===== config.mk =====
export PLATFORM = asap7
export DESIGN_NAME = cache_ri_refill
export DESIGN_NICKNAME = d
export VERILOG_FILES = /design/src/rtl/cache_ri_refill.sv
export SDC_FILE = /design/constraint.sdc
export NUM_CORES = 1
export LEC_CHECK = 0
export BUFFER_PORTS_ARGS = -buffer_cell BUFx2_ASAP7_75t_R
export CORE_MARGIN = 1.2
export CORE_UTILIZATION = 55
export CORNER = TC
export DETAILED_ROUTE_END_ITERATION = 6
export PLACE_DENSITY = 0.82
export SLEW_MARGIN = 10
export SYNTH_ARGS = -nofsm -noshare
export SYNTH_HDL_FRONTEND = slang
export SYNTH_SLANG_ARGS = --single-unit

===== constraint.sdc =====
# times in ps, capacitances in fF
create_clock -name clk -period 380 [get_ports clk]
set_input_delay 38 -clock clk [delete_from_list [all_inputs] [get_ports clk]]
set_output_delay 38 -clock clk [all_outputs]
set_load 1 [all_outputs]

===== src/rtl/cache_ri_refill.sv =====
// cache_ri_refill -- line-refill engine for the data cache readable-bit store.
//
// On a refill request the engine claims the readable-bit store (sel), then
// walks the line one pair of words at a time:
//   RD_DRE -> CAP -> CHK [-> MEM -> WR_DATA] ... -> WR_DRE
// For every word that needs a fetch, it reads the word from memory and writes
// the data RAM only at bytes whose readable bit is still 0. Each pair is then
// marked fully readable (8'hFF). DONE pulses once after the last pair.
//
// Optional feature macro: CACHE_RI_SKIP_VALID_EN
//   defined   : words whose four readable bits are all set are not fetched.
//   undefined : every word is fetched; fully readable words get data_wbe=4'h0.
//
// Ports
//   clk, rst_n                      clock, async active-low reset
//   req_valid/req_ready             request handshake (ready == engine idle)
//   req_line/req_channel            line index and way to refill
//   req_mem_base                    memory word address of line word 0
//   done                            one-cycle completion pulse
//   sel                             claims the readable-bit store (ri over rw)
//   ri_read*/ri_write*              readable-bit store read/write port
//   mem_req/mem_addr/mem_ack/mem_rdata  memory read channel
//   data_*                          data RAM write port
// All outputs are registered.

module cache_ri_refill #(
  parameter int ADDR_WIDTH = 9,
  parameter int LINE_WORDS = 8,
  parameter int MEM_AW     = 30
) (
  input  logic                                    clk,
  input  logic                                    rst_n,
  input  logic                                    req_valid,
  output logic                                    req_ready,
  input  logic [ADDR_WIDTH-$clog2(LINE_WORDS)-1:0] req_line,
  input  logic [1:0]                              req_channel,
  input  logic [MEM_AW-1:0]                       req_mem_base,
  output logic                                    done,
  output logic                                    sel,
  output logic [ADDR_WIDTH-1:0]                   ri_readAddress,
  output logic [1:0]                              ri_readChannel,
  input  logic [7:0]                              ri_readData,
  output logic [ADDR_WIDTH-1:0]                   ri_writeAddress,
  output logic [1:0]                              ri_writeChannel,
  output logic                                    ri_writeEnable,
  output logic [7:0]                              ri_writeData,
  output logic                                    mem_req,
  output logic [MEM_AW-1:0]                       mem_addr,
  input  logic                                    mem_ack,
  input  logic [31:0]                             mem_rdata,
  output logic                                    data_we,
  output logic [ADDR_WIDTH-1:0]                   data_waddr,
  output logic [1:0]                              data_wchannel,
  output logic [31:0]                             data_wdata,
  output logic [3:0]                              data_wbe
);

  localparam int LW = $clog2(LINE_WORDS);
  localparam int LA = ADDR_WIDTH - LW;

  typedef enum logic [2:0] {
    S_IDLE    = 3'd0,
    S_RD_DRE  = 3'd1,
    S_CAP     = 3'd2,
    S_CHK     = 3'd3,
    S_MEM     = 3'd4,
    S_WR_DATA = 3'd5,
    S_WR_DRE  = 3'd6,
    S_DONE    = 3'd7
  } state_t;

  state_t r_state, w_state_nxt;

  // Working registers: latched request, word index {p, w}, captured readable bits
  logic [LA-1:0]     r_line, w_line_nxt;
  logic [1:0]        r_chan, w_chan_nxt;
  logic [MEM_AW-1:0] r_base, w_base_nxt;
  logic [LW-1:0]     r_widx, w_widx_nxt;
  logic [7:0]        r_re8,  w_re8_nxt;

  // Output registers
  logic                  r_req_ready, r_done, r_sel;
  logic [ADDR_WIDTH-1:0] r_ri_raddr, w_ri_raddr_nxt;
  logic [1:0]            r_ri_rchan, w_ri_rchan_nxt;
  logic [ADDR_WIDTH-1:0] r_ri_waddr, w_ri_waddr_nxt;
  logic [1:0]            r_ri_wchan, w_ri_wchan_nxt;
  logic                  r_ri_we,    w_ri_we_nxt;
  logic [7:0]            r_ri_wdata, w_ri_wdata_nxt;
  logic                  r_mem_req,  w_mem_req_nxt;
  logic [MEM_AW-1:0]     r_mem_addr, w_mem_addr_nxt;
  logic                  r_data_we,  w_data_we_nxt;
  logic [ADDR_WIDTH-1:0] r_data_waddr, w_data_waddr_nxt;
  logic [1:0]            r_data_wchan, w_data_wchan_nxt;
  logic [31:0]           r_data_wdata, w_data_wdata_nxt;
  logic [3:0]            r_data_wbe,   w_data_wbe_nxt;
  logic                  w_done_nxt;
  logic                  w_sel_nxt;
  logic                  w_ready_nxt;

  logic [3:0]            w_re4;
  logic                  w_need_fetch;
  logic [LW-1:0]         w_widx_inc;
  logic [ADDR_WIDTH-1:0] w_pair_addr;
  logic                  w_last_pair;

  // Readable bits of the word currently examined: bit0 of the index picks the nibble
  assign w_re4       = r_widx[0] ? r_re8[7:4] : r_re8[3:0];
  assign w_widx_inc  = r_widx + LW'(1);
  assign w_pair_addr = {r_line, r_widx & ~LW'(1)};
  assign w_last_pair = ((r_widx | LW'(1)) == LW'(LINE_WORDS - 1));

`ifdef CACHE_RI_SKIP_VALID_EN
  assign w_need_fetch = (w_re4 != 4'hF);
`else
  assign w_need_fetch = 1'b1;
`endif

  // Outputs are registered from the next state, so they line up with the state they belong to
  assign w_sel_nxt   = (w_state_nxt != S_IDLE);
  assign w_ready_nxt = (w_state_nxt == S_IDLE);

  // Next-state, datapath and next-output decode
  always_comb begin
    w_state_nxt      = r_state;
    w_line_nxt       = r_line;
    w_chan_nxt       = r_chan;
    w_base_nxt       = r_base;
    w_widx_nxt       = r_widx;
    w_re8_nxt        = r_re8;
    w_ri_raddr_nxt   = r_ri_raddr;
    w_ri_rchan_nxt   = r_ri_rchan;
    w_ri_waddr_nxt   = r_ri_waddr;
    w_ri_wchan_nxt   = r_ri_wchan;
    w_ri_wdata_nxt   = r_ri_wdata;
    w_ri_we_nxt      = 1'b0;
    w_mem_req_nxt    = 1'b0;
    w_mem_addr_nxt   = r_mem_addr;
    w_data_we_nxt    = 1'b0;
    w_data_waddr_nxt = r_data_waddr;
    w_data_wchan_nxt = r_data_wchan;
    w_data_wdata_nxt = r_data_wdata;
    w_data_wbe_nxt   = r_data_wbe;
    w_done_nxt       = 1'b0;

    case (r_state)
      S_IDLE: begin
        if (req_valid && r_req_ready) begin
          w_state_nxt    = S_RD_DRE;
          w_line_nxt     = req_line;
          w_chan_nxt     = req_channel;
          w_base_nxt     = req_mem_base;
          w_widx_nxt     = {LW{1'b0}};
          w_ri_raddr_nxt = {req_line, {LW{1'b0}}};
          w_ri_rchan_nxt = req_channel;
        end else begin
          w_state_nxt = S_IDLE;
        end
      end

      S_RD_DRE: begin
        w_state_nxt = S_CAP;
      end

      S_CAP: begin
        w_re8_nxt   = ri_readData;
        w_widx_nxt  = r_widx & ~LW'(1);
        w_state_nxt = S_CHK;
      end

      S_CHK: begin
        if (w_need_fetch) begin
          w_state_nxt    = S_MEM;
          w_mem_req_nxt  = 1'b1;
          w_mem_addr_nxt = r_base + MEM_AW'(r_widx);
        end else if (!r_widx[0]) begin
          w_widx_nxt  = r_widx | LW'(1);
          w_state_nxt = S_CHK;
        end else begin
          w_state_nxt    = S_WR_DRE;
          w_ri_we_nxt    = 1'b1;
          w_ri_waddr_nxt = w_pair_addr;
          w_ri_wchan_nxt = r_chan;
          w_ri_wdata_nxt = 8'hFF;
        end
      end

      S_MEM: begin
        // mem_rdata is latched straight into the data-RAM write register
        if (mem_ack) begin
          w_state_nxt      = S_WR_DATA;
          w_data_we_nxt    = 1'b1;
          w_data_waddr_nxt = {r_line, r_widx};
          w_data_wchan_nxt = r_chan;
          w_data_wdata_nxt = mem_rdata;
          w_data_wbe_nxt   = ~w_re4;
        end else begin
          w_mem_req_nxt = 1'b1;
        end
      end

      S_WR_DATA: begin
        if (!r_widx[0]) begin
          w_widx_nxt  = r_widx | LW'(1);
          w_state_nxt = S_CHK;
        end else begin
          w_state_nxt    = S_WR_DRE;
          w_ri_we_nxt    = 1'b1;
          w_ri_waddr_nxt = w_pair_addr;
          w_ri_wchan_nxt = r_chan;
          w_ri_wdata_nxt = 8'hFF;
        end
      end

      S_WR_DRE: begin
        if (w_last_pair) begin
          w_state_nxt = S_DONE;
          w_done_nxt  = 1'b1;
        end else begin
          w_state_nxt    = S_RD_DRE;
          w_widx_nxt     = w_widx_inc;
          w_ri_raddr_nxt = {r_line, w_widx_inc};
        end
      end

      S_DONE: begin
        w_state_nxt = S_IDLE;
      end

      default: begin
        w_state_nxt = S_IDLE;
      end
    endcase
  end

  // FSM state register
  always_ff @(posedge clk or negedge rst_n) begin
    if (!rst_n) begin
      r_state <= S_IDLE;
    end else begin
      r_state <= w_state_nxt;
    end
  end

  // Datapath and registered outputs; reset drops every strobe immediately
  always_ff @(posedge clk or negedge rst_n) begin
    if (!rst_n) begin
      r_line       <= {LA{1'b0}};
      r_chan       <= 2'b00;
      r_base       <= {MEM_AW{1'b0}};
      r_widx       <= {LW{1'b0}};
      r_re8        <= 8'h00;
      r_req_ready  <= 1'b1;
      r_done       <= 1'b0;
      r_sel        <= 1'b0;
      r_ri_raddr   <= {ADDR_WIDTH{1'b0}};
      r_ri_rchan   <= 2'b00;
      r_ri_waddr   <= {ADDR_WIDTH{1'b0}};
      r_ri_wchan   <= 2'b00;
      r_ri_we      <= 1'b0;
      r_ri_wdata   <= 8'h00;
      r_mem_req    <= 1'b0;
      r_mem_addr   <= {MEM_AW{1'b0}};
      r_data_we    <= 1'b0;
      r_data_waddr <= {ADDR_WIDTH{1'b0}};
      r_data_wchan <= 2'b00;
      r_data_wdata <= 32'h0000_0000;
      r_data_wbe   <= 4'h0;
    end else begin
      r_line       <= w_line_nxt;
      r_chan       <= w_chan_nxt;
      r_base       <= w_base_nxt;
      r_widx       <= w_widx_nxt;
      r_re8        <= w_re8_nxt;
      r_req_ready  <= w_ready_nxt;
      r_done       <= w_done_nxt;
      r_sel        <= w_sel_nxt;
      r_ri_raddr   <= w_ri_raddr_nxt;
      r_ri_rchan   <= w_ri_rchan_nxt;
      r_ri_waddr   <= w_ri_waddr_nxt;
      r_ri_wchan   <= w_ri_wchan_nxt;
      r_ri_we      <= w_ri_we_nxt;
      r_ri_wdata   <= w_ri_wdata_nxt;
      r_mem_req    <= w_mem_req_nxt;
      r_mem_addr   <= w_mem_addr_nxt;
      r_data_we    <= w_data_we_nxt;
      r_data_waddr <= w_data_waddr_nxt;
      r_data_wchan <= w_data_wchan_nxt;
      r_data_wdata <= w_data_wdata_nxt;
      r_data_wbe   <= w_data_wbe_nxt;
    end
  end

  assign req_ready       = r_req_ready;
  assign done            = r_done;
  assign sel             = r_sel;
  assign ri_readAddress  = r_ri_raddr;
  assign ri_readChannel  = r_ri_rchan;
  assign ri_writeAddress = r_ri_waddr;
  assign ri_writeChannel = r_ri_wchan;
  assign ri_writeEnable  = r_ri_we;
  assign ri_writeData    = r_ri_wdata;
  assign mem_req         = r_mem_req;
  assign mem_addr        = r_mem_addr;
  assign data_we         = r_data_we;
  assign data_waddr      = r_data_waddr;
  assign data_wchannel   = r_data_wchan;
  assign data_wdata      = r_data_wdata;
  assign data_wbe        = r_data_wbe;

endmodule


; Word level (Yosys, flattened, before mapping)
; Index checks and enable logic that the tools add are counted.
[classes]
addsub = 2
eq_ne = 10
mux = 20
n_bitwise = 3
n_reduce_logical = 12
[op_table]
columns = operator, n
row1 = $add A30 B3 Y30, 1
row2 = $pmux W3 S8, 1
row3 = $mux W9, 2
row4 = $pmux W9 S2, 1
row5 = $mux W3, 5
row6 = $eq A3 B3 Y1 const B, 4
row7 = $pmux W3 S4, 1
row8 = $mux W1, 8
row9 = $eq A3 B2 Y1 const B, 2
row10 = $logic_not A3 Y1, 2
row11 = $reduce_and A2 Y1, 3
row12 = $reduce_and A3 Y1, 2
row13 = $reduce_and A5 Y1, 1
row14 = $mux W4, 1
row15 = $ne A2 B2 Y1 const B, 2
row16 = $not A4 Y4, 1
row17 = $reduce_bool A4 Y1, 1
row18 = $add A3 B1 Y3 const B, 1
row19 = $eq A3 B1 Y1 const B, 1
row20 = $reduce_bool A3 Y1, 1
row21 = $eq A2 B2 Y1 const B, 1
row22 = $not A1 Y1, 2
row23 = $pmux W1 S2, 1
row24 = $reduce_bool A2 Y1, 1
row25 = $logic_and A1 B1 Y1, 1
[word_totals]
regBits = 155
output_inout_bits = 113

; Longest topological paths before layout
; Gate-level depths: netlist of run 1.
[logic_depth]
word_depth = 4
ltp_mapped = 9
depth_no_buf = 7

; Worst setup path before layout of run 1
; OpenSTA, ideal clock, no wires.
[synth_timing]
kind = reg2reg
startpoint = register r_widx[0]
endpoint = register r_mem_addr[26] (netlist: mem_addr[26])
t_arrival_ps = 328.0
t_required_ps = 360.8
setup_slack_ps = 32.8
stages_incl_launch_ff = 9
n_path_buf = 1
synth_period_minus_slack_ps = 347.2
path_cell_list = DFFASRHQNx1 -> BUFx2 -> NOR2x1 -> FAx1 -> MAJx2 -> OR3x1 -> OR5x1 -> XOR2x2 -> AO21x1
[synth_via]
elab_chain_cells = 1
[synth_lines]
columns = item, line_no
row1 = "start, declared", 78  ; logic [LW-1:0] r_widx, w_widx_nxt;
row2 = "start signal, assigned", 250  ; r_widx <= {LW{1'b0}};
row3 = "start signal, assigned", 272  ; r_widx <= w_widx_nxt;
row4 = $add A30 B3 Y30, 174  ; w_mem_addr_nxt = r_base + MEM_AW'(r_widx);
row5 = "end signal, assigned", 262  ; r_mem_addr <= {MEM_AW{1'b0}};
row6 = "end signal, assigned", 284  ; r_mem_addr <= w_mem_addr_nxt;
row7 = "end, declared", 90  ; logic [MEM_AW-1:0] r_mem_addr, w_mem_addr_nxt;
; No other way between the ends.
; A chain may end at the register's enable or synchronous reset.

; Worst setup path in the final report of run 1
[layout_timing]
startpoint = register r_widx[0]
endpoint = register r_mem_addr[17] (netlist: mem_addr[17])
; Same word-level chain as after synthesis.

==> impl_metrics.prom, run 1 <==
# TYPE chip_impl_metric gauge
chip_impl_metric{name="power.net_switching",unit="µW"} 862
chip_impl_metric{name="synth_cells",unit=""} 754
chip_impl_metric{name="synth.top_cell.area_share",unit="%"} 53.8
chip_impl_info{name="synth_area_leader_cell",value="DFFASRHQNx1_ASAP7_75t_R"} 1
chip_impl_info{name="path_common_cell",value="OR3x1_ASAP7_75t_R"} 1
chip_impl_info{name="grt_setup_unrepaired",value="false"} 1
chip_impl_metric{name="grt_first_pass_wirelength",unit="µm"} 3880
chip_impl_metric{name="cellLeakagePower",unit="µW"} 0.0991
chip_impl_metric{name="hold_depth",unit=""} 4
chip_impl_metric{name="worst_skew_pair.late_latency",unit="ps"} 85
chip_impl_metric{name="finish.net_count",unit=""} 1307
chip_impl_metric{name="cp.arrival",unit="ps"} 435
chip_impl_metric{name="synth_area_per_cell",unit="µm²"} 0.145
chip_impl_metric{name="worst-slew-pin-transition",unit="ps"} 168
chip_impl_metric{name="synth_simple_gate_area_share",unit="%"} 18.3
chip_impl_metric{name="cp_max_fo",unit=""} 20
chip_impl_metric{name="layout-area-overhead-vs-synth",unit="%"} 34.0
chip_impl_metric{name="synth.yosys.seq_area_share",unit="%"} 53.8
chip_impl_info{name="cp_slowest_cell",value="AO32x1_ASAP7_75t_R"} 1
chip_impl_metric{name="share_of_synthesized_cell_area_in_full_adder_half_adder_and_majority_cells",unit="%"} 0.307
chip_impl_info{name="worst_hold_startpoint",value="mem_rdata[5]"} 1
chip_impl_metric{name="row_count",unit=""} 51
chip_impl_metric{name="count_of_buffers_from_port_buffering",unit=""} 193
chip_impl_metric{name="ys.warnings.count",unit=""} 1
chip_impl_metric{name="final_cell_count_no_fill",unit=""} 1339
chip_impl_metric{name="synth_xor_area_share",unit="%"} 2.64
chip_impl_info{name="launching_point_of_the_worst_reg2reg_path",value="r_widx[0]"} 1
chip_impl_metric{name="grt_start_max_net_pins",unit=""} 59
chip_impl_metric{name="p_comb_share",unit="%"} 42.3
chip_impl_metric{name="first_global_vias",unit=""} 7972
chip_impl_metric{name="synth_async_sr_flop_share",unit="%"} 100
chip_impl_metric{name="cts_resized",unit=""} 0
chip_impl_info{name="synth_comb_area_leader",value="simple AND/OR/NAND/NOR gates"} 1
chip_impl_metric{name="chipWidth",unit="µm"} 16.5
chip_impl_metric{name="synth_cell_type_count",unit=""} 33
chip_impl_metric{name="dieArea",unit="µm²"} 272
chip_impl_metric{name="pre_cts_ws",unit="ps"} 27.7
chip_impl_metric{name="pwr-share-clk",unit="%"} 17.8
chip_impl_info{name="tritoncts_clock_tree",value="built"} 1
chip_impl_metric{name="r2r_setup_slk",unit="ps"} 20
chip_impl_metric{name="number_of_top_level_pins",unit=""} 195
chip_impl_info{name="hold_path_end",value="data_wdata[5]"} 1
chip_impl_metric{name="drt-total-wl",unit="µm"} 2450
chip_impl_metric{name="compound_cell_area_share_of_the_yosys_netlist",unit="%"} 16.2
chip_impl_metric{name="numPlacedInstances",unit=""} 1164
chip_impl_metric{name="worst_clock_skew",unit="ps"} 5.68
chip_impl_metric{name="ant_nets",unit=""} 0
chip_impl_info{name="setup_crit_start_kind",value="flip-flop"} 1
chip_impl_metric{name="die_h",unit="µm"} 16.5
chip_impl_info{name="worst-setup-path-type",value="reg2reg"} 1
chip_impl_metric{name="drt_first_pass_iters",unit=""} 4
chip_impl_metric{name="avgRoutedWirePerCell",unit="µm"} 1.83
chip_impl_metric{name="postCtsSetupRepairBufs",unit=""} 0
chip_impl_metric{name="setup_total_negative_slack",unit="ps"} 0
chip_impl_info{name="synth_most_common_cell",value="DFFASRHQNx1_ASAP7_75t_R"} 1
chip_impl_info{name="synth.top_cells.by_area",value="DFFASRHQNx1_ASAP7_75t_R, AO21x1_ASAP7_75t_R, INVx1_ASAP7_75t_R"} 1
chip_impl_metric{name="critical_path.max_stage_delay",unit="ps"} 67
chip_impl_metric{name="dp_hpwl",unit="µm"} 1670
chip_impl_metric{name="worst_slew_margin_rel",unit="%"} 47.6
chip_impl_metric{name="dr_total_vias",unit=""} 8661
chip_impl_metric{name="finalHoldViolCount",unit=""} 0
chip_impl_info{name="worst_setup_path_end_kind",value="flip-flop"} 1
chip_impl_metric{name="slew_viol_final",unit=""} 0
chip_impl_metric{name="fraction_of_layout_cells_with_a_size_suffix_above_1",unit="%"} 39.6
chip_impl_metric{name="cts-buffers-inserted",unit=""} 17
chip_impl_metric{name="layout_setup_ws",unit="ps"} 20.4
chip_impl_metric{name="fin_crit_sh",unit="%"} 94.6
chip_impl_metric{name="finalCoreUtilization",unit="%"} 75.7
chip_impl_metric{name="coreArea",unit="µm²"} 193
chip_impl_metric{name="largest_buffer_count_on_any_clock_path",unit=""} 2
chip_impl_metric{name="cts.clk_slew.worst_paths",unit="ps"} 18
chip_impl_metric{name="setup_viol",unit=""} 0
chip_impl_metric{name="fmax",unit="MHz"} 2780
chip_impl_info{name="series_of_cell_instances_along_the_critical_path",value="BUFx3 -> OR3x1 -> AO32x1 -> OR3x1 -> OR4x1 -> OA211x2"} 1
chip_impl_metric{name="viasPerCell",unit=""} 6.47
chip_impl_metric{name="area_of_all_placed_cells_without_fillers",unit="µm²"} 146
chip_impl_metric{name="switching_share",unit="%"} 35.5
chip_impl_metric{name="cp.required",unit="ps"} 455
chip_impl_metric{name="initial_utilization",unit="%"} 56.5
chip_impl_metric{name="globalRouteTotalUtil",unit="%"} 11.0
chip_impl_metric{name="synth_seq_cells",unit=""} 155
chip_impl_metric{name="number_of_antenna_repair_diodes",unit=""} 0
chip_impl_metric{name="period_needed",unit="ps"} 360
chip_impl_metric{name="htree_num_levels",unit=""} 4
chip_impl_info{name="destination_of_the_worst_register_to_register_timing_path",value="mem_addr[17]"} 1
chip_impl_info{name="run_status",value="completed"} 1
chip_impl_metric{name="seq_power_share",unit="%"} 39.9
chip_impl_metric{name="mappedNetlistArea",unit="µm²"} 109
chip_impl_metric{name="grt_overflow_total",unit=""} 0
chip_impl_metric{name="drv_cap",unit=""} 0
chip_impl_info{name="worstHoldPathType",value="in2reg"} 1
chip_impl_info{name="synth-main-ff-cell",value="DFFASRHQNx1_ASAP7_75t_R"} 1
chip_impl_metric{name="routabilityCongestion",unit=""} 0.566
chip_impl_metric{name="worst-r2r-cell-count",unit=""} 6
chip_impl_metric{name="placed_area",unit="µm²"} 130
chip_impl_metric{name="p_per_area",unit="nW/µm²"} 16600
chip_impl_metric{name="route.detailed.drc",unit=""} 0
chip_impl_metric{name="cellInternalPower",unit="µW"} 1570
chip_impl_info{name="synth.cells.most_frequent",value="DFFASRHQNx1_ASAP7_75t_R, INVx1_ASAP7_75t_R, AO21x1_ASAP7_75t_R"} 1
chip_impl_metric{name="numClockSinks",unit=""} 155
chip_impl_info{name="cts.root.buffer_cell",value="BUFx4_ASAP7_75t_R"} 1
chip_impl_metric{name="drt_first_iter_violations",unit=""} 286
chip_impl_metric{name="ir_worst_vdd",unit="mV"} 5.39
[critical path: cells and delay by family (launching register included)]
family	cells	cell delay [ps]
AOI/OAI and AO/OA	2	105
and+or+nand+nor	3	136
buffers and inverters	1	40
DFF	1	65
[layer usage]
| layer | wire, µm | up-vias | GRT usage (%) |
|---|---|---|---|
| M7 | 0 | - | 0 |
| M6 | 0 | 0 | 0 |
| M5 | 115 | 0 | 3.14 |
| M4 | 310 | 133 | 3.98 |
| M3 | 1250 | 685 | 23.8 |
| M2 | 764 | 4636 | 23.1 |
| M1 | - | 3207 | - |
[power groups by stage]
| stage | registers (µW) | logic [µW] | clock network [µW] |
|---|---|---|---|
| floorplan | 940 | 774 | 0 |
| global placement | 974 | 989 | 0 |
| detailed placement | 977 | 997 | 0 |
| CTS | 968 | 1020 | 434 |
| global route | 983 | 1080 | 449 |
| finish | 970 | 1030 | 432 |
[area by class of cell]
class | count | area (µm²)
multi-input cells | 422 | 40.9
repair buffers | 353 | 26.2
tie cells | 156 | 6.82
clock inverters | 13 | 1.75
well taps | 102 | 2.97
inverters | 119 | 5.21
clock buffers | 19 | 3.75
fillers | 936 | 47.0
flip-flops and latches | 155 | 58.8
[stage by stage]
step,power (µW),hold slack [ps]
global placement,1960,57.4
global route,2520,0.00780
floorplan,1710,11.3
finish,2430,2.61
CTS,2430,0.270
detailed placement,1970,57.7
[kinds of logic (layout without fill, tap and decap cells)]
| group | count (synthesis) | count (layout) |
|---|---|---|
| fa+ha+maj | 2 | 2 |
| compound gates | 180 | 180 |
| other cells | 2 | 156 |
| xor+xnor | 18 | 18 |
| flops | 155 | 155 |
| simple gates | 222 | 222 |
| buf+inv | 175 | 504 |
[cell usage in the layout (no fill, tap or decap), drive strengths merged, types with 12 or more instances in the layout]
| cell type | n |
|---|---|
| INV | 130 |
| OA211 | 13 |
| BUF | 372 |
| TIEHI | 155 |
| OA21 | 33 |
| AND3 | 38 |
| NOR2 | 50 |
| DFFASRHQN | 155 |
| XOR2 | 14 |
| AOI21 | 12 |
| NAND2 | 44 |
| OR4 | 19 |
| AND2 | 28 |
| AO21 | 105 |
| OR3 | 23 |
[state kept, by name, indices dropped and copies added, names as in the netlist, 2 cells and up]
register	count
mem_addr	30
data_waddr	9
r_widx	3
r_state	3
r_re8	8
ri_writeChannel	2
r_line	6
ri_writeAddress	8
data_wchannel	2
ri_readChannel	2
data_wdata	32
ri_readAddress	9
r_base	30
data_wbe	4
[timing repair]
| action | in CTS | in global routing |
|---|---|---|
| setup endpoints to repair | 0 | 0 |
| hold buffers | 129 | 14 |
| hold endpoints to repair | 142 | 14 |
[worst max path at each step]
stage               startpoint      endpoint  slack (ps)  depth (start not counted)
finish               r_widx[0]  mem_addr[17]          20                          6
global route         r_widx[0]  mem_addr[17]          11                          6
CTS                  r_widx[0]  mem_addr[17]          21                          6
detailed placement   r_widx[0]  mem_addr[17]          28                          6
global placement     r_widx[0]  mem_addr[17]          32                          6
floorplan            r_widx[0]  mem_addr[26]          33                          8
Power figures use the tool's default switching activity.
==> run 2: changes to the inputs <==
--- a/config.mk
+++ b/config.mk
@@ -13,3 +13,2 @@
 export PLACE_DENSITY = 0.82
-export SLEW_MARGIN = 10
 export SYNTH_ARGS = -nofsm -noshare
==> constraint.sdc (replaced) <==
# times in ps, capacitances in fF
create_clock -name clk -period 380 [get_ports clk]
set_input_delay 76 -clock clk [delete_from_list [all_inputs] [get_ports clk]]
set_output_delay 76 -clock clk [all_outputs]
set_load 1 [all_outputs]
==> run 2 against run 1 <==
Design area fell by 6.7%. Sequential power barely moved. Maximum frequency rose by 1.0%. Clock power barely moved. Via count fell by 9.7%. Sequential cell count did not move. Largest cell class unchanged. Clock-buffer cell count fell by 2. Worst setup slack improved by 3.6 ps. Critical path type unchanged. Utilization fell by 5.0 points.
==> impl_metrics.prom, run 2 (synthesized netlist as in run 1, its figures left out) <==
# TYPE chip_impl_metric gauge
chip_impl_info{name="run_status",value="completed"} 1
chip_impl_metric{name="worst-slew-pin-transition",unit="ps"} 152
chip_impl_metric{name="finalCoreUtilization",unit="%"} 70.6
chip_impl_metric{name="worst_skew_pair.late_latency",unit="ps"} 86
chip_impl_metric{name="layout-area-overhead-vs-synth",unit="%"} 25.1
chip_impl_metric{name="drt_first_pass_iters",unit=""} 4
chip_impl_metric{name="setup_total_negative_slack",unit="ps"} 0
chip_impl_metric{name="dieArea",unit="µm²"} 272
chip_impl_metric{name="drt_first_iter_violations",unit=""} 185
chip_impl_metric{name="ant_nets",unit=""} 0
chip_impl_info{name="series_of_cell_instances_along_the_critical_path",value="BUFx3 -> OR3x1 -> AO32x1 -> OR3x1 -> OR4x1 -> OA211x2"} 1
chip_impl_info{name="launching_point_of_the_worst_reg2reg_path",value="r_widx[0]"} 1
chip_impl_metric{name="max_ffs_per_register",unit=""} 32
chip_impl_metric{name="hold_depth",unit=""} 2
chip_impl_metric{name="fin_crit_sh",unit="%"} 93.7
chip_impl_metric{name="cp_max_fo",unit=""} 20
chip_impl_info{name="path_common_cell",value="OR3x1_ASAP7_75t_R"} 1
chip_impl_metric{name="route.layer.m2.wl",unit="µm"} 720
chip_impl_metric{name="ir_worst_vdd",unit="mV"} 4.68
chip_impl_metric{name="fmax",unit="MHz"} 2810
chip_impl_metric{name="route.detailed.drc",unit=""} 0
chip_impl_metric{name="finish.net_count",unit=""} 1164
chip_impl_metric{name="critical_path.max_stage_delay",unit="ps"} 67
chip_impl_metric{name="drt-total-wl",unit="µm"} 2280
chip_impl_metric{name="numClockSinks",unit=""} 155
chip_impl_info{name="destination_of_the_worst_register_to_register_timing_path",value="mem_addr[17]"} 1
chip_impl_metric{name="largest_buffer_count_on_any_clock_path",unit=""} 2
chip_impl_metric{name="dp_hpwl",unit="µm"} 1670
chip_impl_info{name="cp_slowest_cell",value="AO32x1_ASAP7_75t_R"} 1
chip_impl_metric{name="period_needed",unit="ps"} 356
chip_impl_metric{name="grt_start_max_net_pins",unit=""} 59
chip_impl_metric{name="cp.arrival",unit="ps"} 432
chip_impl_info{name="tritoncts_clock_tree",value="built"} 1
chip_impl_metric{name="row_count",unit=""} 51
chip_impl_metric{name="m3RoutedLength",unit="µm"} 1110
chip_impl_metric{name="routabilityCongestion",unit=""} 0.570
chip_impl_info{name="final_cell_mix",value="BUFx2_ASAP7_75t_R, DFFASRHQNx1_ASAP7_75t_R, TIEHIx1_ASAP7_75t_R, INVx1_ASAP7_75t_R, AO21x1_ASAP7_75t_R"} 1
chip_impl_metric{name="worst-r2r-cell-count",unit=""} 6
chip_impl_metric{name="number_of_top_level_pins",unit=""} 195
chip_impl_metric{name="grt_overflow_total",unit=""} 0
chip_impl_info{name="cts.root.buffer_cell",value="BUFx4_ASAP7_75t_R"} 1
chip_impl_metric{name="fraction_of_layout_cells_with_a_size_suffix_above_1",unit="%"} 31.7
chip_impl_metric{name="number_of_antenna_repair_diodes",unit=""} 0
chip_impl_metric{name="cts.clk_slew.worst_paths",unit="ps"} 19
chip_impl_info{name="worst_hold_startpoint",value="req_mem_base[17]"} 1
chip_impl_info{name="worst_setup_path_end_kind",value="flip-flop"} 1
chip_impl_info{name="setup_crit_start_kind",value="flip-flop"} 1
chip_impl_info{name="hold_path_end",value="r_base[17]"} 1
chip_impl_metric{name="r2r_setup_slk",unit="ps"} 24
chip_impl_metric{name="timing.critical_path.buf_inv",unit=""} 1
chip_impl_metric{name="grt_first_pass_wirelength",unit="µm"} 3560
chip_impl_metric{name="cellLeakagePower",unit="µW"} 0.0895
chip_impl_metric{name="drv_cap",unit=""} 0
chip_impl_metric{name="cts_resized",unit=""} 0
chip_impl_metric{name="setup_viol",unit=""} 0
chip_impl_info{name="worst_path_dominant_cell_family",value="simple AND/OR/NAND/NOR gates"} 1
chip_impl_metric{name="dr_total_vias",unit=""} 7824
chip_impl_metric{name="initial_utilization",unit="%"} 56.5
chip_impl_metric{name="avgRoutedWirePerCell",unit="µm"} 1.91
chip_impl_metric{name="first_global_vias",unit=""} 7300
chip_impl_metric{name="cts-buffers-inserted",unit=""} 17
chip_impl_metric{name="die_h",unit="µm"} 16.5
chip_impl_metric{name="viasPerCell",unit=""} 6.54
chip_impl_metric{name="coreArea",unit="µm²"} 193
chip_impl_info{name="worstHoldPathType",value="in2reg"} 1
chip_impl_metric{name="htree_num_levels",unit=""} 4
chip_impl_metric{name="worst_slew_margin_rel",unit="%"} 52.4
chip_impl_info{name="worst-setup-path-type",value="reg2reg"} 1
chip_impl_info{name="grt_setup_unrepaired",value="false"} 1
chip_impl_metric{name="chipWidth",unit="µm"} 16.5
chip_impl_metric{name="m4_wirelength",unit="µm"} 297
chip_impl_metric{name="p_per_area",unit="nW/µm²"} 17500
chip_impl_metric{name="count_of_buffers_from_port_buffering",unit=""} 193
chip_impl_metric{name="finalHoldViolCount",unit=""} 0
chip_impl_info{name="crit_start",value="r_widx[0]"} 1
chip_impl_info{name="layout.cells.most_common",value="BUFx2_ASAP7_75t_R"} 1
chip_impl_metric{name="globalRouteTotalUtil",unit="%"} 10.3
chip_impl_metric{name="worst_clock_skew",unit="ps"} 6.01
chip_impl_metric{name="slew_viol_final",unit=""} 0
chip_impl_metric{name="cp.required",unit="ps"} 456
run 2: changes by cell type in the layout (fill, tap and decap cells not counted), sizes merged:
cell / change
BUF: -145
INV: -1
CKINVDC: +3
run 2: worst register-to-register path, stage delays in order (launching register included):
cell and delay (ps):
DFFASRHQNx1_ASAP7_75t_R 64, BUFx3_ASAP7_75t_R 40, OR3x1_ASAP7_75t_R 36, AO32x1_ASAP7_75t_R 67, OR3x1_ASAP7_75t_R 61, OR4x1_ASAP7_75t_R 41
OA211x2_ASAP7_75t_R 38
run 2: how the worst max path moves through the flow:
stage,to,slack (ps),cells after the start
finish,mem_addr[17],24,6
global route,mem_addr[17],12,6
CTS,mem_addr[17],21,6
detailed placement,mem_addr[17],28,6
global placement,mem_addr[17],32,6
floorplan,mem_addr[26],33,8
run 2: stage by stage:
step | total power, µW | std cells | instance area [µm²] | setup slack [ps] | hold WS (ps)
floorplan | 1710 | 908 | 116 | 32.8 | 49.3
global placement | 1960 | 1163 | 130 | 31.8 | 57.4
detailed placement | 1970 | 1163 | 130 | 28.4 | 58.1
CTS | 2400 | 1195 | 136 | 20.8 | 4.07
global route | 2480 | 1196 | 137 | 11.7 | 4.72
finish | 2390 | 1196 | 137 | 24.1 | 9.88
run 2: metal layers:
| layer | up-vias | global-route usage (%) | share of wire, % |
|---|---|---|---|
| M1 | 2921 | - | - |
| M2 | 4174 | 21.6 | 32 |
| M3 | 592 | 20.8 | 49 |
| M4 | 137 | 4.39 | 13 |
| M5 | 0 | 4.01 | 6.5 |
| M6 | 0 | 0 | 0 |
| M7 | - | 0 | 0 |
run 2: timing repair:
action / CTS / global route
hold buffers: 0 / 1
setup buffers: 0 / 0
endpoints found under the setup margin: 0 / 0
hold endpoints to repair: 0 / 3
run 2: final cells by class:
| type | count | area (µm²) |
|---|---|---|
| sequential | 155 | 58.8 |
| fill | 1062 | 56.8 |
| multi-input combinational | 422 | 40.9 |
| timing repair buffer | 210 | 15.9 |
| tie | 156 | 6.82 |
| inverter | 119 | 5.21 |
| clock buffer | 17 | 3.37 |
| tap | 102 | 2.97 |
| clock inverter | 15 | 2.70 |
run 2: report_power, final:
group / switching (µW) / leakage, µW / total, µW / internal [µW]
logic: 462 / 0.0558 / 990 / 528
registers: 177 / 0.0266 / 971 / 795
clock network: 219 / 0.00708 / 429 / 210
==> run 3: changes to the inputs <==
- ABC_AREA: unset -> 1
- BUFFER_PORTS_ARGS: -buffer_cell BUFx2_ASAP7_75t_R -> unset
- CORE_UTILIZATION: 55 -> 60
- DONT_BUFFER_PORTS: unset -> 1
- PLACE_DENSITY: 0.82 -> 0.78
==> run 3 against run 2 <==
Sequential power up 0.8%. Global-route usage increased by 0.47 points. Sequential cell count did not move. Largest cell class unchanged. Largest power group is now sequential cells.
==> impl_metrics.prom, run 3 <==
# TYPE chip_impl_metric gauge
chip_impl_metric{name="drv_cap",unit=""} 0
chip_impl_metric{name="drt_first_pass_iters",unit=""} 4
chip_impl_metric{name="synth_area_per_cell",unit="µm²"} 0.140
chip_impl_metric{name="cp.required",unit="ps"} 441
chip_impl_metric{name="coreArea",unit="µm²"} 191
chip_impl_metric{name="grt_overflow_total",unit=""} 0
chip_impl_metric{name="worst_slew_margin_rel",unit="%"} 0.677
chip_impl_info{name="tritoncts_clock_tree",value="built"} 1
chip_impl_info{name="worstHoldPathType",value="in2async"} 1
chip_impl_metric{name="worst_clock_skew",unit="ps"} 5.89
chip_impl_info{name="synth_most_common_cell",value="DFFASRHQNx1_ASAP7_75t_R"} 1
chip_impl_metric{name="dr_total_vias",unit=""} 7667
chip_impl_metric{name="routabilityCongestion",unit=""} 0.564
chip_impl_metric{name="first_global_vias",unit=""} 6992
chip_impl_info{name="grt_setup_unrepaired",value="false"} 1
chip_impl_info{name="setup_crit_start_kind",value="flip-flop"} 1
chip_impl_info{name="final_cell_mix",value="DFFASRHQNx1_ASAP7_75t_R, TIEHIx1_ASAP7_75t_R, INVx1_ASAP7_75t_R, NOR2x1_ASAP7_75t_R, AO21x1_ASAP7_75t_R"} 1
chip_impl_metric{name="worst-slew-pin-transition",unit="ps"} 318
chip_impl_metric{name="grt_first_pass_wirelength",unit="µm"} 3660
chip_impl_info{name="path_common_cell",value="INVx2_ASAP7_75t_R"} 1
chip_impl_metric{name="dp_hpwl",unit="µm"} 1680
chip_impl_info{name="worst_setup_path_end_kind",value="flip-flop"} 1
chip_impl_metric{name="placed_area",unit="µm²"} 124
chip_impl_info{name="cp_slowest_cell",value="DFFASRHQNx1_ASAP7_75t_R"} 1
chip_impl_metric{name="pre_cts_ws",unit="ps"} 39.9
chip_impl_metric{name="cp_max_fo",unit=""} 13
chip_impl_metric{name="number_of_top_level_pins",unit=""} 195
chip_impl_metric{name="fmax",unit="MHz"} 2930
chip_impl_metric{name="drt_first_iter_violations",unit=""} 145
chip_impl_metric{name="finish.net_count",unit=""} 1112
chip_impl_metric{name="chipWidth",unit="µm"} 16.4
chip_impl_info{name="run_status",value="completed"} 1
chip_impl_info{name="cts.root.buffer_cell",value="BUFx4_ASAP7_75t_R"} 1
chip_impl_metric{name="critical_path.max_stage_delay",unit="ps"} 82
chip_impl_metric{name="synth_cells",unit=""} 839
chip_impl_metric{name="synth_async_sr_flop_share",unit="%"} 100
chip_impl_metric{name="numClockSinks",unit=""} 155
chip_impl_metric{name="slew_viol_final",unit=""} 0
chip_impl_metric{name="layout-area-overhead-vs-synth",unit="%"} 14.2
chip_impl_metric{name="grt_start_max_net_pins",unit=""} 156
chip_impl_metric{name="ant_nets",unit=""} 0
chip_impl_metric{name="number_of_antenna_repair_diodes",unit=""} 0
chip_impl_metric{name="finalHoldViolCount",unit=""} 0
chip_impl_metric{name="cp.arrival",unit="ps"} 402
chip_impl_metric{name="synth.yosys.seq_area_share",unit="%"} 50.2
chip_impl_metric{name="cellLeakagePower",unit="µW"} 0.0807
chip_impl_metric{name="row_count",unit=""} 51
chip_impl_metric{name="multi_input_logic_area",unit="µm²"} 47.2
chip_impl_metric{name="postCtsSetupRepairBufs",unit=""} 0
chip_impl_metric{name="p_per_area",unit="nW/µm²"} 17300
chip_impl_metric{name="count_of_buffers_from_port_buffering",unit=""} 0
chip_impl_metric{name="route.detailed.drc",unit=""} 0
chip_impl_metric{name="viasPerCell",unit=""} 6.71
chip_impl_metric{name="fin_crit_sh",unit="%"} 89.7
chip_impl_info{name="synth-main-ff-cell",value="DFFASRHQNx1_ASAP7_75t_R"} 1
chip_impl_info{name="worst-setup-path-type",value="reg2reg"} 1
chip_impl_metric{name="ys.warnings.count",unit=""} 1
chip_impl_metric{name="num-fill-cells",unit=""} 974
chip_impl_metric{name="timing.critical_path.buf_inv",unit=""} 2
chip_impl_metric{name="cts.clk_slew.worst_paths",unit="ps"} 17
chip_impl_metric{name="setup_viol",unit=""} 0
chip_impl_info{name="worst_path_dominant_cell_family",value="simple AND/OR/NAND/NOR gates"} 1
chip_impl_metric{name="area_of_all_placed_cells_without_fillers",unit="µm²"} 134
chip_impl_metric{name="period_needed",unit="ps"} 341
chip_impl_metric{name="synth_cell_type_count",unit=""} 36
chip_impl_info{name="series_of_cell_instances_along_the_critical_path",value="INVx2 -> AND3x4 -> AND3x1 -> AOI21x1 -> NAND2x2 -> INVx2 -> OAI21x1"} 1
chip_impl_metric{name="initial_utilization",unit="%"} 61.3
chip_impl_metric{name="globalRouteTotalUtil",unit="%"} 10.8
chip_impl_metric{name="area.sequential",unit="µm²"} 58.8
chip_impl_info{name="synth.cells.most_frequent",value="DFFASRHQNx1_ASAP7_75t_R, INVx1_ASAP7_75t_R, NOR2x1_ASAP7_75t_R"} 1
chip_impl_metric{name="drt-total-wl",unit="µm"} 2340
chip_impl_metric{name="htree_num_levels",unit=""} 4
chip_impl_metric{name="ir_worst_vdd",unit="mV"} 5.29
chip_impl_metric{name="report.power.total",unit="µW"} 2320
chip_impl_metric{name="layout_setup_ws",unit="ps"} 39.2
chip_impl_info{name="synth_area_leader_cell",value="DFFASRHQNx1_ASAP7_75t_R"} 1
chip_impl_metric{name="fraction_of_layout_cells_with_a_size_suffix_above_1",unit="%"} 14.2
chip_impl_metric{name="synth.top_cell.area_share",unit="%"} 50.2
chip_impl_metric{name="die_h",unit="µm"} 16.4
chip_impl_metric{name="dieArea",unit="µm²"} 268
chip_impl_info{name="synth.top_cells.by_area",value="DFFASRHQNx1_ASAP7_75t_R, NOR2x1_ASAP7_75t_R, AO21x1_ASAP7_75t_R"} 1
chip_impl_metric{name="max_ffs_per_register",unit=""} 32
chip_impl_metric{name="setup_total_negative_slack",unit="ps"} 0
chip_impl_metric{name="cts-buffers-inserted",unit=""} 17
chip_impl_metric{name="worst_skew_pair.late_latency",unit="ps"} 85
chip_impl_metric{name="synth_seq_cells",unit=""} 155
chip_impl_metric{name="largest_buffer_count_on_any_clock_path",unit=""} 2
chip_impl_metric{name="mappedNetlistArea",unit="µm²"} 117
chip_impl_metric{name="avgRoutedWirePerCell",unit="µm"} 2.05
[run 3: cell count changes after synthesis, sizes merged, moves of 13 or more]
cell,delta
NOR2,+96
INV,+39
OA21,-26
OAI21,+23
OR4,-19
AND2,-18
AO21,+17
OR3,-16
OA211,-13
[run 3: repair_timing]
item,4_1_cts,5_1_grt
hold endpoints to repair,207,0
hold buffers,53,0
setup endpoints to repair,0,0
[run 3: cell type report]
| cell class | count | share of cell area, % |
|---|---|---|
| clock buffer | 18 | 2.67 |
| sequential | 155 | 43.9 |
| tie | 156 | 5.10 |
| clock inverter | 13 | 1.47 |
| timing repair buffer | 66 | 4.12 |
| inverter | 158 | 5.26 |
| multi-input combinational | 475 | 35.2 |
| tap | 102 | 2.22 |
[run 3: final timing paths]
check                            startpoint            to  slack, ps  depth (start not counted)
hold reg to reg                 mem_addr[0]   mem_addr[0]         56                          1
setup reg to reg                 r_state[1]     r_widx[2]         39                          7
min in group clk           req_mem_base[29]    r_base[29]          6                          2
max in group asynchronous             rst_n     req_ready        205                          1
hold / removal                        rst_n  mem_addr[25]          5                          1
setup / recovery                 r_state[1]     r_widx[2]         39                          7
[run 3: layer usage]
metal,routed length (µm),track usage (%),vias to the layer above,part of all wire (%)
M4,302,4.02,122,13
M5,127,4.02,0,5.4
M7,0,0,-,0
M2,795,24.5,4156,34
M1,-,-,2802,-
M6,0,0,0,0
M3,1120,20.8,587,48
[run 3: stage by stage]
| step | cells | utilization (%) | hold slack [ps] |
|---|---|---|---|
| final | 1143 | 70.0 | 4.62 |
| after detailed placement | 1059 | 65.0 | 56.1 |
| after CTS | 1143 | 70.0 | 3.73 |
| after global placement | 1059 | 65.0 | 56.6 |
| after global routing | 1143 | 70.0 | 1.09 |
| after floorplan | 993 | - | 49.3 |
[run 3: where the power goes]
group	internal [µW]	leakage [µW]	total (µW)	switching (µW)
clock	216	0.00700	421	206
combinational	385	0.0477	916	532
sequential	787	0.0260	979	192
total	1390	0.0807	2320	929
[run 3: cells by family after synthesis]
group / count (synthesis) / share of synthesized area, %
compound gates: 183 / 15.4
buf+inv: 207 / 9.51
other cells: 2 / 0.0747
fa+ha+maj: 1 / 0.174
simple gates: 278 / 22.9
xor+xnor: 13 / 1.80
flops: 155 / 50.2
